**src/rtl/drv_segment_pkg.sv**
```systemverilog
// Shared types, the seven-segment glyph table and its lookup helper
// for the multiplexed segment display driver.
package drv_segment_pkg;

  typedef logic [3:0] nibble_t;
  typedef logic [6:0] seg_t;

  localparam seg_t SEG_BLANK = 7'h00;

  // Active-high segment codes, entry 0 in the least significant slot
  localparam logic [15:0][6:0] GLYPH_TBL = {
    7'h71, 7'h79, 7'h5E, 7'h39, 7'h7C, 7'h77, 7'h6F, 7'h7F,
    7'h07, 7'h7D, 7'h6D, 7'h66, 7'h4F, 7'h5B, 7'h06, 7'h3F
  };

  function automatic seg_t glyph_lookup(input nibble_t value, input logic hex);
    if (!hex && value > 4'd9) return SEG_BLANK;
    return GLYPH_TBL[value];
  endfunction

endpackage

```
**src/rtl/drv_segment_glyph.sv**
```systemverilog
// Combinational digit-to-segment encoder with forced blanking.
module drv_segment_glyph
  import drv_segment_pkg::*;
(
  input  nibble_t value,
  input  logic    hex,
  input  logic    blank,
  output seg_t    seg
);

  assign seg = blank ? SEG_BLANK : glyph_lookup(value, hex);

endmodule

```
**src/rtl/drv_segment_scan.sv**
```systemverilog
// Multiplexed seven-segment scanner: prescaled digit scan, frame-aligned
// value update, leading-zero blanking and PWM brightness per digit slot.
module drv_segment_scan
  import drv_segment_pkg::*;
#(
  parameter int p_count         = 4,
  parameter int p_div           = 1000,
  parameter int p_bright_w      = 4,
  parameter int p_sgmnt_act_low = 0,
  parameter int p_digit_act_low = 0
) (
  input  logic                  i_clk,
  input  logic                  i_rst_n,
  input  logic [3:0]            i_value [p_count],
  input  logic                  i_load,
  input  logic                  i_hex,
  input  logic                  i_blank_lz,
  input  logic [p_bright_w-1:0] i_bright,
  output logic [6:0]            o_drv_sgmnt,
  output logic [p_count-1:0]    o_drv_digit,
  output logic                  o_frame
);

  localparam int PC_W = $clog2(p_div);
  localparam int DI_W = (p_count > 1) ? $clog2(p_count) : 1;
  localparam int TH_W = $clog2(p_div + 1);
  localparam int PR_W = p_bright_w + 33;

  localparam logic [PC_W-1:0]    PRE_LAST = PC_W'(p_div - 1);
  localparam logic [DI_W-1:0]    DIG_LAST = DI_W'(p_count - 1);
  localparam seg_t               SEG_OFF  = (p_sgmnt_act_low != 0) ? 7'h7F : 7'h00;
  localparam logic [p_count-1:0] DIG_OFF  = (p_digit_act_low != 0) ? '1 : '0;

  logic [PC_W-1:0] pre_cnt, pre_nxt;
  logic [DI_W-1:0] dig_idx, dig_nxt;
  logic            pre_wrap, frame_wrap;
  nibble_t         pend_val [p_count];
  nibble_t         shad_val [p_count];
  logic            pend_hex, shad_hex;
  logic [PR_W-1:0] prod;
  logic [TH_W-1:0] thr_q, thr_now, thr_eff;
  logic            active, blank;
  seg_t            glyph;

  always_comb begin
    pre_wrap   = (pre_cnt == PRE_LAST);
    frame_wrap = pre_wrap && (dig_idx == DIG_LAST);
    pre_nxt    = pre_wrap ? '0 : pre_cnt + PC_W'(1);
    dig_nxt    = dig_idx;
    if (pre_wrap) dig_nxt = (dig_idx == DIG_LAST) ? '0 : dig_idx + DI_W'(1);
  end

  // Threshold is taken live on the first slot cycle so that cycle already uses it
  always_comb begin
    prod    = (PR_W'(i_bright) + PR_W'(1)) * PR_W'(p_div);
    thr_now = TH_W'(prod >> p_bright_w);
    thr_eff = (pre_cnt == '0) ? thr_now : thr_q;
    active  = TH_W'(pre_cnt) < thr_eff;
  end

  always_comb begin
    blank = 1'b0;
    if (i_blank_lz && dig_idx != '0) begin
      blank = 1'b1;
      for (int j = 0; j < p_count; j++)
        if (j >= int'(dig_idx) && shad_val[j] != 4'd0) blank = 1'b0;
    end
  end

  drv_segment_glyph u_glyph (
    .value (shad_val[dig_idx]),
    .hex   (shad_hex),
    .blank (blank),
    .seg   (glyph)
  );

  always_ff @(posedge i_clk) begin
    if (!i_rst_n) begin
      pre_cnt     <= '0;
      dig_idx     <= '0;
      thr_q       <= '0;
      pend_hex    <= 1'b0;
      shad_hex    <= 1'b0;
      o_frame     <= 1'b0;
      o_drv_sgmnt <= SEG_OFF;
      o_drv_digit <= DIG_OFF;
      for (int j = 0; j < p_count; j++) begin
        pend_val[j] <= '0;
        shad_val[j] <= '0;
      end
    end else begin
      pre_cnt <= pre_nxt;
      dig_idx <= dig_nxt;
      if (pre_cnt == '0) thr_q <= thr_now;
      o_frame <= (pre_nxt == PRE_LAST) && (dig_nxt == DIG_LAST);

      if (i_load) begin
        pend_hex <= i_hex;
        for (int j = 0; j < p_count; j++) pend_val[j] <= i_value[j];
      end
      // A load landing on the boundary bypasses pending so it shows this frame
      if (frame_wrap) begin
        shad_hex <= i_load ? i_hex : pend_hex;
        for (int j = 0; j < p_count; j++)
          shad_val[j] <= i_load ? i_value[j] : pend_val[j];
      end

      if (active) begin
        o_drv_digit <= DIG_OFF ^ (p_count'(1) << dig_idx);
        o_drv_sgmnt <= SEG_OFF ^ glyph;
      end else begin
        o_drv_digit <= DIG_OFF;
        o_drv_sgmnt <= SEG_OFF;
      end
    end
  end

endmodule

```
**config.mk**
```make
export PLATFORM = ihp-sg13g2
export DESIGN_NAME = drv_segment_scan
export DESIGN_NICKNAME = d
export VERILOG_FILES = /design/src/rtl/drv_segment_pkg.sv /design/src/rtl/drv_segment_glyph.sv /design/src/rtl/drv_segment_scan.sv
export SDC_FILE = /design/constraint.sdc
export NUM_CORES = 1
export LEC_CHECK = 0
export BUFFER_PORTS_ARGS = -buffer_cell sg13g2_buf_2
export CAP_MARGIN = 30
export CORE_UTILIZATION = 30
export DETAILED_ROUTE_END_ITERATION = 10
export GPL_TIMING_DRIVEN = 0
export MAX_ROUTING_LAYER = Metal4
export PLACE_DENSITY = 0.54
export SYNTH_ARGS = -nofsm -noshare
export SYNTH_HDL_FRONTEND = slang
export SYNTH_SLANG_ARGS = --single-unit
export TNS_END_PERCENT = 1
```
**constraint.sdc**
```tcl
create_clock -name i_clk -period 3 [get_ports i_clk]
set_clock_uncertainty 0.1 [all_clocks]
set_input_delay 0.45 -clock i_clk [delete_from_list [all_inputs] [get_ports i_clk]]
set_output_delay 0.45 -clock i_clk [all_outputs]
set_load 0.1 [all_outputs]
```
# Yosys cells after proc, flatten, opt, wreduce, memory -nomap -nowiden
# Memory sizes are Yosys's and may differ from the RTL's. A register that Yosys moved wholly into a read port is not among the register bits.
# Index checks and enable logic that the tools add are counted.
[totals] reg_bits=36 mem_bits_rw=32 mem_bits_ro=112 input_bits=25 output_inout_bits=12 word_cells=86 memories=3
[op_classes] addsub=3 mul=1 n_lt_le_gt_ge=6 n_eq_ne=4 shifts=1 muxes=34 bitwise_logic=10 n_reduce_logical=16
[mem_list] memory="(name not given)" depth=16 width=7 rd=1 rd_clocked_by_memory_dff=0 write_ports=0 line="drv_segment_pkg.sv:18" rtl="return GLYPH_TBL[value];"
[mem_list] memory="pend_val" depth=4 width=4 rd=4 rd_clocked_by_memory_dff=0 write_ports=4 line="drv_segment_scan.sv:37" rtl="nibble_t pend_val [p_count];"
[mem_list] memory="shad_val" depth=4 width=4 rd=5 rd_clocked_by_memory_dff=1 write_ports=4 line="drv_segment_scan.sv:38" rtl="nibble_t shad_val [p_count];"
[ops] operator="$mux W4" n=12
[ops] operator="$mux W7" n=3
[ops] operator="$eq A10 B10 Y1 const B" n=2
[ops] operator="$mux W10" n=2
[ops] operator="$reduce_bool A4 Y1" n=4
[ops] operator="$mux W1" n=14
[ops] operator="$mul A5 B7 Y11 const B" n=1
[ops] operator="$add A10 B1 Y10 const B" n=1
[ops] operator="$logic_not A10 Y1" n=1
[ops] operator="$lt A10 B10 Y1" n=1
[ops] operator="$or A1 B1 Y1" n=8
[ops] operator="$logic_and A1 B1 Y1" n=7
[ops] operator="$mux W2" n=3
[ops] operator="$add A4 B1 Y5 const B" n=1
[ops] operator="$lt A4 B5 Y1 const B" n=1
[ops] operator="$eq A2 B2 Y1 const B" n=2
[ops] operator="$ge A1 B2 Y1 const A" n=2
[ops] operator="$gt A4 B4 Y1 const B" n=1
[ops] operator="$shl A1 B2 Y4 const A" n=1
[ops] operator="$reduce_or A3 Y1" n=1
[ops] operator="$add A2 B1 Y2 const B" n=1
[ops] operator="$ge A2 B2 Y1 const A" n=1
[ops] operator="$not A1 Y1" n=2
[ops] operator="$reduce_and A2 Y1" n=1
[ops] operator="other kinds (2)" n=2

# Longest topological paths before layout
# Gate-level depths: netlist of run 1.
# An unclocked memory read counts as a cell.
[logic_depth] depth_word=9 mapped_depth=8 depth_no_buf=6

# Modules after synthesis
# From an unflattened synthesis of run 1, not the netlist that was laid out.
[unflattened] hier_cells=404 area_unflattened_um2=6838.2
[by_module_without_submodules] module="drv_segment_scan" n_inst=1 cells_per_inst=348 area_per_inst_um2=6208.8 seq_area_each_um2=3331.2
[by_module_without_submodules] module="drv_segment_glyph" n_inst=1 cells_per_inst=56 area_per_inst_um2=629.4 seq_area_each_um2=0.0

# Least setup slack after synthesis of run 1
# No wires, ideal clock.
[synth_timing] path_type="input port to flip-flop" start="in i_bright[1]" end="reg o_drv_sgmnt[5]" setup_ns=0.121 t_arrival_ns=1.317 required_ns=2.779 slack_ns=1.462 stages=8 path_buffers=2 path_cell_list="buf_2 > or2_1 > or4_1 > nand4_1 > nand4_1 > a221oi_1 > buf_2 > nor3_2"
[synth_between] elab_chain_len=6
[synth_rtl] element="from (decl)" line="drv_segment_scan.sv:18" rtl="input logic [p_bright_w-1:0] i_bright,"
[synth_rtl] element="$add A4 B1 Y5" line="drv_segment_scan.sv:55" rtl="prod = (PR_W'(i_bright) + PR_W'(1)) * PR_W'(p_div);"
[synth_rtl] element="$mul A5 B7 Y11" line="drv_segment_scan.sv:55"
[synth_rtl] element="$mux W10"
[synth_rtl] element="$lt A10 B10 Y1" line="drv_segment_scan.sv:58" rtl="active = TH_W'(pre_cnt) < thr_eff;"
[synth_rtl] element="$not A1 Y1 (no source line)"
[synth_rtl] element="$reduce_or A3 Y1 (no source line)"
[synth_rtl] element="to (signal assigned)" line="drv_segment_scan.sv:110" rtl="o_drv_sgmnt <= SEG_OFF ^ glyph;"
[synth_rtl] element="to (decl)" line="drv_segment_scan.sv:19" rtl="output logic [6:0] o_drv_sgmnt,"
# Every way passes these cells.
# A chain may end at the register's enable or synchronous reset.

==> impl_metrics.toml, run 1 <==
[setup_path]
start_kind = "flop"
critPathRequiredTime_ns = 3.07
crit_arrival_ns = 2.00
path_class = "flop to flop"
end_kind = "flop"
crit_fanout = 8

[cts]
tritoncts = "done"
cts_buffer_depth = 2
clock_latency_ns = 0.29
path_clk_slew_ns = 0.03
cts_setup_buffers = 0
cts_buffers = 17
clock_sinks = 68
htreeDepth = 4
cts_resized = 0
ctsHoldBuffers = 0
ctsRootBufferMaster = "buf_8"

[synthesis]
ys.flop_type = "dfrbpq_1"
synth.largest_area_cell = "dfrbpq_1"
yosysWarnings = 1
synth.distinct_cells = 32
syn_area_per_cell_um2 = 17.91
syn_area_um2 = 6287
synth_top_area_share = 0.5299
synth_cells = 351
synth-seq-area-share = 0.5299
ys_ff_latch = 68
synthTopCellsByArea = "dfrbpq_1, mux2_1, and2_1, nand2_1, o21ai_1"

[detailed_routing]
ant_nets = 0
wl_metal3_um = 4760
wl_per_cell_um = 21.83
drcViolationCount = 0
firstDrtPassIters = 4
wirelength_metal2_um = 6012
initialDrtViolationCount = 133
dr_wl_metal4_um = 78
routed_wl_um = 10850
via_per_inst = 5.354
vias = 2661

[power_and_ir_drop]
leakagePower_nw = 803.7
peakVddDrop_mv = 2.101
p_per_area_nw_per_um2 = 328.4

[timing]
setup_viol = 0
setup_tns_ns = 0
hold_violations = 0
min_period_ns = 1.932
slew_violations = 0
fin_ws_ns = 1.068
worst_pin_slew_ns = 0.2661
slew_headroom = 0.8939
rsz0062_at_grt = "false"
fin_crit_sh = 0.6441
clock.fmax_ghz = 0.5175
fanout_violations = 1

[finish]
final_nets = 512
area_delta_synth_final_pct = 27.42
antenna_cells = 0
fillers = 1267
drive_above_1_share = 0.1207

[die]
core_um2 = 20210
taps = 0
start_util = 0.3111
io_pins = 37
die_w_um = 179.8
die_area_um2 = 32310
die_h_um = 179.8
row_count = 37

[placed_design]
gp_congestion = 0.5796
dp_hpwl_um = 8553
post-place-ws_ns = 0.9642
port_buffers = 33

[grt]
grt_pass1_wl_um = 17540
grt_pass1_vias = 2817
grt_overflow_total = 0
grt_usage = 0.06827
antenna_found_initial = 0
grt_max_degree = 17

[flow_run]
maxCapViolCount = 0

[outcome]
status = "finished with violations"
violations = "fanout limit"

[min_path]
hp-class = "flop to flop"
[logic make-up (layout without fill, tap and decap cells)]
| family | after synthesis | count (layout) | synth area share |
|---|---|---|---|
| AND/OR/NAND/NOR | 162 | 162 | 0.2266 |
| flip-flops | 68 | 68 | 0.5299 |
| AO/OA/AOI/OAI | 41 | 41 | 0.06548 |
| multiplexers | 33 | 33 | 0.1079 |
| buffers and inverters | 32 | 111 | 0.03665 |
| XOR/XNOR | 14 | 14 | 0.03232 |
| other | 1 | 68 | 0.001154 |
[area by class of cell]
class	count	area (um2)	area share
Buffer	18	154.2	0.01925
Clock buffer	17	749.3	0.09354
Clock inverter	12	65.32	0.008154
Inverter	14	76.20	0.009513
Multi-Input combinational cell	250	2718	0.3393
Sequential cell	68	3331	0.4159
Tie cell	68	493.5	0.06161
Timing Repair Buffer	50	422.8	0.05277
[per-stage QoR]
stage	power [W]	instance area, um2	std cells	utilization	hold slack [ns]
after floorplan	0.001449	6773	418	-	0.1772
after global placement	0.001497	7073	451	0.3500	0.1999
after detailed placement	0.001505	7196	468	0.3561	0.1988
after CTS	0.002657	8011	497	0.3964	0.2065
after global routing	0.002719	8011	497	0.3964	0.2197
final	0.002631	8011	497	0.3964	0.2030
[registers in the layout (all words and copies together), names as in the netlist]
register     count
shad_hex         1
shad_val        16
thr_q           10
o_drv_digit      4
pend_val        16
o_frame          1
o_drv_sgmnt      7
dig_idx          2
pre_cnt         10
pend_hex         1
[critical path, stage by stage, from the launching register on]
cell	delay, ns
dfrbpq_1	0.25
nor2_1	0.14
nand4_1	0.17
or2_1	0.20
nor2_2	0.16
buf_4	0.15
buf_1	0.21
buf_2	0.15
buf_1	0.15
nand2_1	0.08
o21ai_1	0.04
[layout by cell type, fill, tap and decap left out]
master,n
and3_1,1
and2_1,48
nor2_2,1
tiehi,68
xor2_1,2
o21ai_1,21
nor2_1,25
buf_8,1
buf_4,2
buf_16,16
a22oi_1,5
or2_1,2
mux2_1,29
and4_1,1
nand2_1,35
nand3b_1,1
inv_1,26
buf_1,28
nand4_1,7
or4_1,1
nor2b_1,9
buf_2,38
xnor2_1,12
dfrbpq_1,68
nand3_1,7
nor4_1,6
nor3_1,8
a21o_1,1
a221oi_1,5
mux4_1,4
nand2b_1,8
a21oi_1,9
nor3_2,1
nor4_2,1
[path summary, 6_finish.rpt]
kind              slack (ns)  depth (start not counted)        endpoint        from
hold reg to reg         0.20                          2        thr_q[9]    thr_q[9]
setup reg to reg        1.07                         10  shad_val[0][3]  pre_cnt[3]
setup / recovery        1.07                         10  shad_val[0][3]  pre_cnt[3]
hold / removal          0.20                          2        thr_q[9]    thr_q[9]
[synthesized netlist by cell type, types with 2 or more instances]
library cell,instances
nand3_1,7
a221oi_1,5
nand4_1,7
mux4_1,4
xor2_1,2
buf_4,2
nand2b_1,8
or2_1,2
xnor2_1,12
buf_2,5
mux2_1,29
dfrbpq_1,68
a21oi_1,9
nor4_1,6
buf_1,11
nor3_1,8
inv_1,14
o21ai_1,21
a22oi_1,5
nor2b_1,9
and2_1,48
nor2_1,25
nand2_1,35
[where the power goes]
part / switching [W] / internal (W)
combinational: 0.000132 / 0.0000680
sequential: 0.0000133 / 0.00128
clock: 0.000329 / 0.000809
[metal layers]
metal   global-route usage  part of all wire  vias up
Metal4                   0            0.0072        0
Metal5                   -                 0        -
Metal1                   -                 -     1467
Metal3             0.07668              0.44       22
Metal2              0.1258              0.55     1172
No activity file was read; power rests on OpenSTA's default activity.
==> inputs of run 2 (changes only) <==
--- a/config.mk
+++ b/config.mk
@@ -5,6 +5,7 @@
 export SDC_FILE = /design/constraint.sdc
 export NUM_CORES = 1
 export LEC_CHECK = 0
+export ABC_AREA = 1
 export BUFFER_PORTS_ARGS = -buffer_cell sg13g2_buf_2
 export CAP_MARGIN = 30
 export CORE_UTILIZATION = 30
==> constraint.sdc (replaced) <==
create_clock -name i_clk -period 1.9 [get_ports i_clk]
set_clock_uncertainty 0.1 [all_clocks]
set_input_delay 0.285 -clock i_clk [delete_from_list [all_inputs] [get_ports i_clk]]
set_output_delay 0.285 -clock i_clk [all_outputs]
set_load 0.1 [all_outputs]
==> impl_metrics.toml, run 2 <==
[outcome]
status = "finished with violations"
violations = "fanout limit"

[timing]
setup_viol = 0
slew_headroom = 0.8886
clock.fmax_ghz = 0.5731
worst_pin_slew_ns = 0.2794
fanout_violations = 1
fin_crit_sh = 0.9184
min_period_ns = 1.745
slew_violations = 0
rsz0062_at_grt = "false"
hold_violations = 0

[cts]
cts_buffers = 17
tritoncts = "done"
clock_latency_ns = 0.30
path_clk_slew_ns = 0.03
cts_buffer_depth = 2
clock_sinks = 68
ctsRootBufferMaster = "buf_8"
ctsHoldBuffers = 0
htreeDepth = 4

[power_and_ir_drop]
p_per_area_nw_per_um2 = 509.3
peakVddDrop_mv = 6.307
leakagePower_nw = 789.7

[grt]
grt_overflow_total = 0
grt_max_degree = 17
grt_pass1_wl_um = 17600
antenna_found_initial = 0
grt_pass1_vias = 2944
grt_usage = 0.06870

[finish]
fillers = 1286
area_delta_synth_final_pct = 29.00
final_nets = 566
utilization = 0.3994
antenna_cells = 0
design_area_um2 = 7991
top_regs = "pend_val x16, shad_val x16"
drive_above_1_share = 0.1942
final_cell_mix = "nand2_1, tiehi, dfrbpq_1"

[setup_path]
path_class = "flop to flop"
critPathRequiredTime_ns = 1.96
crit_arrival_ns = 1.81
start_kind = "flop"
crit_fanout = 8
end_kind = "flop"

[synthesis]
synth-seq-area-share = 0.5378
synth_cells = 402
ys.flop_type = "dfrbpq_1"
syn_area_um2 = 6194
synth_top_area_share = 0.5378
synth.largest_area_cell = "dfrbpq_1"
synth.distinct_cells = 29
synthTopCellsByCount = "nand2_1, dfrbpq_1, nor2_1"
yosysMostFrequentCell = "nand2_1"
syn_area_per_cell_um2 = 15.41
yosysWarnings = 1
ys_ff_latch = 68
synthTopCellsByArea = "dfrbpq_1, nand2_1, nor2_1, o21ai_1, inv_1"

[detailed_routing]
dr_wl_metal4_um = 102
vias = 2843
routed_wl_um = 11060
initialDrtViolationCount = 135
wl_metal3_um = 5149
via_per_inst = 5.160
wl_per_cell_um = 20.08
drcViolationCount = 0
ant_nets = 0
wirelength_metal2_um = 5809
highest_layer = "Metal4"
firstDrtPassIters = 4

[placed_design]
dpl_cell_area_um2 = 7087
gp_congestion = 0.5832
port_buffers = 36
dp_hpwl_um = 8625

[die]
core_um2 = 20010
io_pins = 37
die_w_um = 178.7
die_h_um = 178.7
taps = 0
die_area_um2 = 31930
row_count = 37
start_util = 0.3096

[min_path]
hp-class = "primary input to flop"

[flow_run]
maxCapViolCount = 0
==> run 2: changes by cell type in the layout (fill, tap and decap cells not counted), sizes merged, moves of 10 or more <==
cell / previous run / this run
inv: 26 / 56
nand2b: 8 / 18
nor2: 26 / 65
o21ai: 21 / 40
mux2: 29 / 0
and2: 48 / 1
nand2: 35 / 81
==> run 2: report_power, final <==
part | switching [W] | internal, W | total, W
registers | 0.0000115 | 0.00200 | 0.00201
clock network | 0.000523 | 0.00128 | 0.00180
logic | 0.000163 | 0.0000943 | 0.000257
total | 0.000697 | 0.00337 | 0.00407
==> run 2: critical path, cell delays in order (launching register included) <==
cell,delay [ns]
dfrbpq_2,0.21
nand2_1,0.09
nor2_2,0.10
inv_1,0.06
nor2_1,0.10
nand2_1,0.07
nor3_1,0.11
inv_1,0.06
nor2_1,0.06
inv_1,0.07
nor2_2,0.10
nor2_2,0.05
buf_2,0.12
buf_2,0.10
buf_2,0.11
nand2_1,0.05
o21ai_1,0.04
==> run 2: layer usage <==
layer,up-vias,GRT usage
Metal1,1574,-
Metal4,0,0
Metal3,36,0.08429
Metal2,1233,0.1174
Metal5,-,-
==> run 2: final timing paths <==
| path | startpoint | end | slack (ns) | cells after the start |
|---|---|---|---|---|
| worst max register to register | pre_cnt[0] | shad_val[2][0] | 0.16 | 16 |
| worst max-delay path | pre_cnt[0] | shad_val[2][0] | 0.16 | 16 |
| worst min-delay path | i_value[3] | pend_val[3][3] | 0.10 | 3 |
| worst min register to register | pre_cnt[0] | pre_cnt[0] | 0.19 | 1 |
==> run 2: cells by family after synthesis <==
logic type             count (synthesis)  share of synthesized area
XOR/XNOR                               8                    0.01875
other                                  1                   0.001172
AO/OA/AOI/OAI                         65                    0.09981
buffers and inverters                 53                    0.05712
AND/OR/NAND/NOR                      207                     0.2853
flip-flops                            68                     0.5378
==> run 2: repair_timing <==
item | CTS | global route
setup buffers | 0 | 6
setup endpoints to repair | 8 | 19
resized for setup | 1 | 16
pin swaps | 0 | 5
==> run 2: cell type report <==
| class | instances | area [um2] | share of cell area |
|---|---|---|---|
| tie | 68 | 493.5 | 0.06176 |
| buffer | 9 | 116.1 | 0.01453 |
| timing repair buffer | 53 | 464.5 | 0.05813 |
| clock inverter | 12 | 65.32 | 0.008174 |
| sequential | 68 | 3344 | 0.4185 |
| inverter | 44 | 248.6 | 0.03111 |
| multi-input combinational | 280 | 2509 | 0.3140 |
| clock buffer | 17 | 749.3 | 0.09378 |
==> run 2: stage by stage <==
step	worst slack (ns)	TNS [ns]	total power (W)	hold WS, ns	cells
6_report	0.1551	0	0.004070	0.1038	551
3_5_place_dp	-0.007154	-0.01054	0.002277	0.1862	516
5_1_grt	0.001745	0	0.004212	0.08469	551
2_1_floorplan	0.4269	0	0.002207	0.1680	469
4_1_cts	0.002358	0	0.004105	0.08903	545
3_3_place_gp	0.2025	0	0.002270	0.1824	505
==> inputs of run 3 (changes only) <==
--- a/config.mk
+++ b/config.mk
@@ -9,6 +9,7 @@
 export BUFFER_PORTS_ARGS = -buffer_cell sg13g2_buf_2
 export CAP_MARGIN = 30
 export CORE_UTILIZATION = 30
+export CTS_BUF_LIST = sg13g2_buf_4 sg13g2_buf_8
 export DETAILED_ROUTE_END_ITERATION = 10
 export GPL_TIMING_DRIVEN = 0
 export MAX_ROUTING_LAYER = Metal4
==> impl_metrics.toml, run 3 (synthesized netlist as in run 2, its figures left out) <==
[setup_path]
worst-path-buf-inv = 3
max_stage_delay_ns = 0.22
path_delay_family = "simple AND/OR/NAND/NOR gates"
crit_arrival_ns = 1.79
critPathRequiredTime_ns = 1.91
path_cells = "nor2_2, nand3_1, nor2_2, buf_8, buf_4, nand3_1, nand3_1, nand2_1, nor2_2, nand2_2, nand2_2, nand2_2, nand2_2, nand2_2, nand2_2, nand2_2, nand3_1, buf_4, nor2b_2"
crit_path_frequent_cell = "nand2_2"
crit_fanout = 8
start_kind = "flop"
cp_slowest_cell = "dfrbpq_1"
reg2reg_slack_ns = 0.13
end_kind = "flop"
path_class = "flop to flop"

[timing]
clock.fmax_ghz = 0.5639
fin_crit_sh = 0.9333
hold_violations = 0
slew_violations = 0
fanout_violations = 1
rsz0062_at_grt = "true"
slew_headroom = 0.8942
setup_viol = 0
worst_pin_slew_ns = 0.2653
min_period_ns = 1.773

[cts]
tritoncts = "done"
path_clk_slew_ns = 0.03
clock_sinks = 68
cts_buffers = 17
clock_latency_ns = 0.23
ctsHoldBuffers = 0
cts_setup_buffers = 0
cts_buffer_depth = 2
htreeDepth = 4
ctsRootBufferMaster = "buf_8"

[grt]
grt_overflow_total = 0
antenna_found_initial = 0
grt_usage = 0.06823
grt_pass1_wl_um = 17520
grt_max_degree = 17
grt_pass1_vias = 2931

[power_and_ir_drop]
p_per_area_nw_per_um2 = 442.2
leakagePower_nw = 805.7
peakVddDrop_mv = 4.617

[min_path]
hp-class = "primary input to flop"

[flow_run]
maxCapViolCount = 0

[finish]
antenna_cells = 0
utilization = 0.3787
top_regs = "pend_val x16, shad_val x16"
final_common_cell = "nand2_1"
finalNonFillerCells = 545
final_cell_mix = "nand2_1, tiehi, dfrbpq_1"
final_nets = 560
drive_above_1_share = 0.1853
area_delta_synth_final_pct = 22.32

[die]
io_pins = 37
die_area_um2 = 31930
taps = 0
die_w_um = 178.7
die_h_um = 178.7
row_count = 37
core_um2 = 20010
start_util = 0.3096

[detailed_routing]
initialDrtViolationCount = 95
drcViolationCount = 0
via_per_inst = 5.196
wl_per_cell_um = 20.05
firstDrtPassIters = 4
vias = 2832
routed_wl_um = 10930
ant_nets = 0

[placed_design]
gp_congestion = 0.5832
dp_hpwl_um = 8625
placed_cells = 516
port_buffers = 36

[outcome]
status = "finished with violations"
violations = "fanout limit"
run 3: worst paths after layout:
kind	startpoint	endpoint	depth (start not counted)
setup / recovery	pre_cnt[2]	o_drv_sgmnt[6]	19
hold / removal	i_value[3]	pend_val[3][3]	3
setup reg to reg	pre_cnt[2]	o_drv_sgmnt[6]	19
hold reg to reg	pre_cnt[0]	pre_cnt[0]	1
run 3: through the flow:
stage                     setup slack [ns]  hold slack (ns)  setup TNS, ns  instance area (um2)  power (W)
after floorplan                     0.4269           0.1680              0                 6681   0.002207
after global placement              0.2025           0.1824              0                 7007   0.002270
after detailed placement         -0.007154           0.1862       -0.01054                 7087   0.002277
after CTS                         0.008498           0.1599              0                 7557   0.003385
after global routing              -0.03657           0.1598        -0.1999                 7577   0.003485
final                               0.1268           0.1740              0                 7577   0.003351
run 3: power breakdown:
part	total (W)	internal, W	switching, W
sequential	0.00201	0.00200	0.0000114
clock	0.00109	0.000669	0.000418
combinational	0.000251	0.0000908	0.000160
total	0.00335	0.00276	0.000590
run 3: repair_timing:
| item | in CTS | in global routing |
|---|---|---|
| pin swaps | 0 | 3 |
| endpoints found under the setup margin | 6 | 19 |
| gates resized for setup | 1 | 9 |
run 3: layer usage:
layer | share of wire | routed length, um | GRT usage
Metal5 | 0 | 0 | -
Metal4 | 0.016 | 178 | 0
Metal3 | 0.47 | 5169 | 0.08539
Metal2 | 0.51 | 5581 | 0.1144
run 3: tightest hold or removal path, stage by stage:
cell     delay [ns]
buf_2          0.05
a22oi_1        0.07
inv_1          0.03
run 3: cell type report:
| cell class | count | area (um2) |
|---|---|---|
| Buffer | 9 | 107.1 |
| Timing Repair Buffer | 47 | 417.3 |
| Sequential cell | 68 | 3340 |
| Fill cell | 1306 | 12430 |
| Multi-Input combinational cell | 280 | 2506 |
| Clock inverter | 12 | 65.32 |
| Inverter | 44 | 246.8 |
| Clock buffer | 17 | 401.0 |
| Tie cell | 68 | 493.5 |
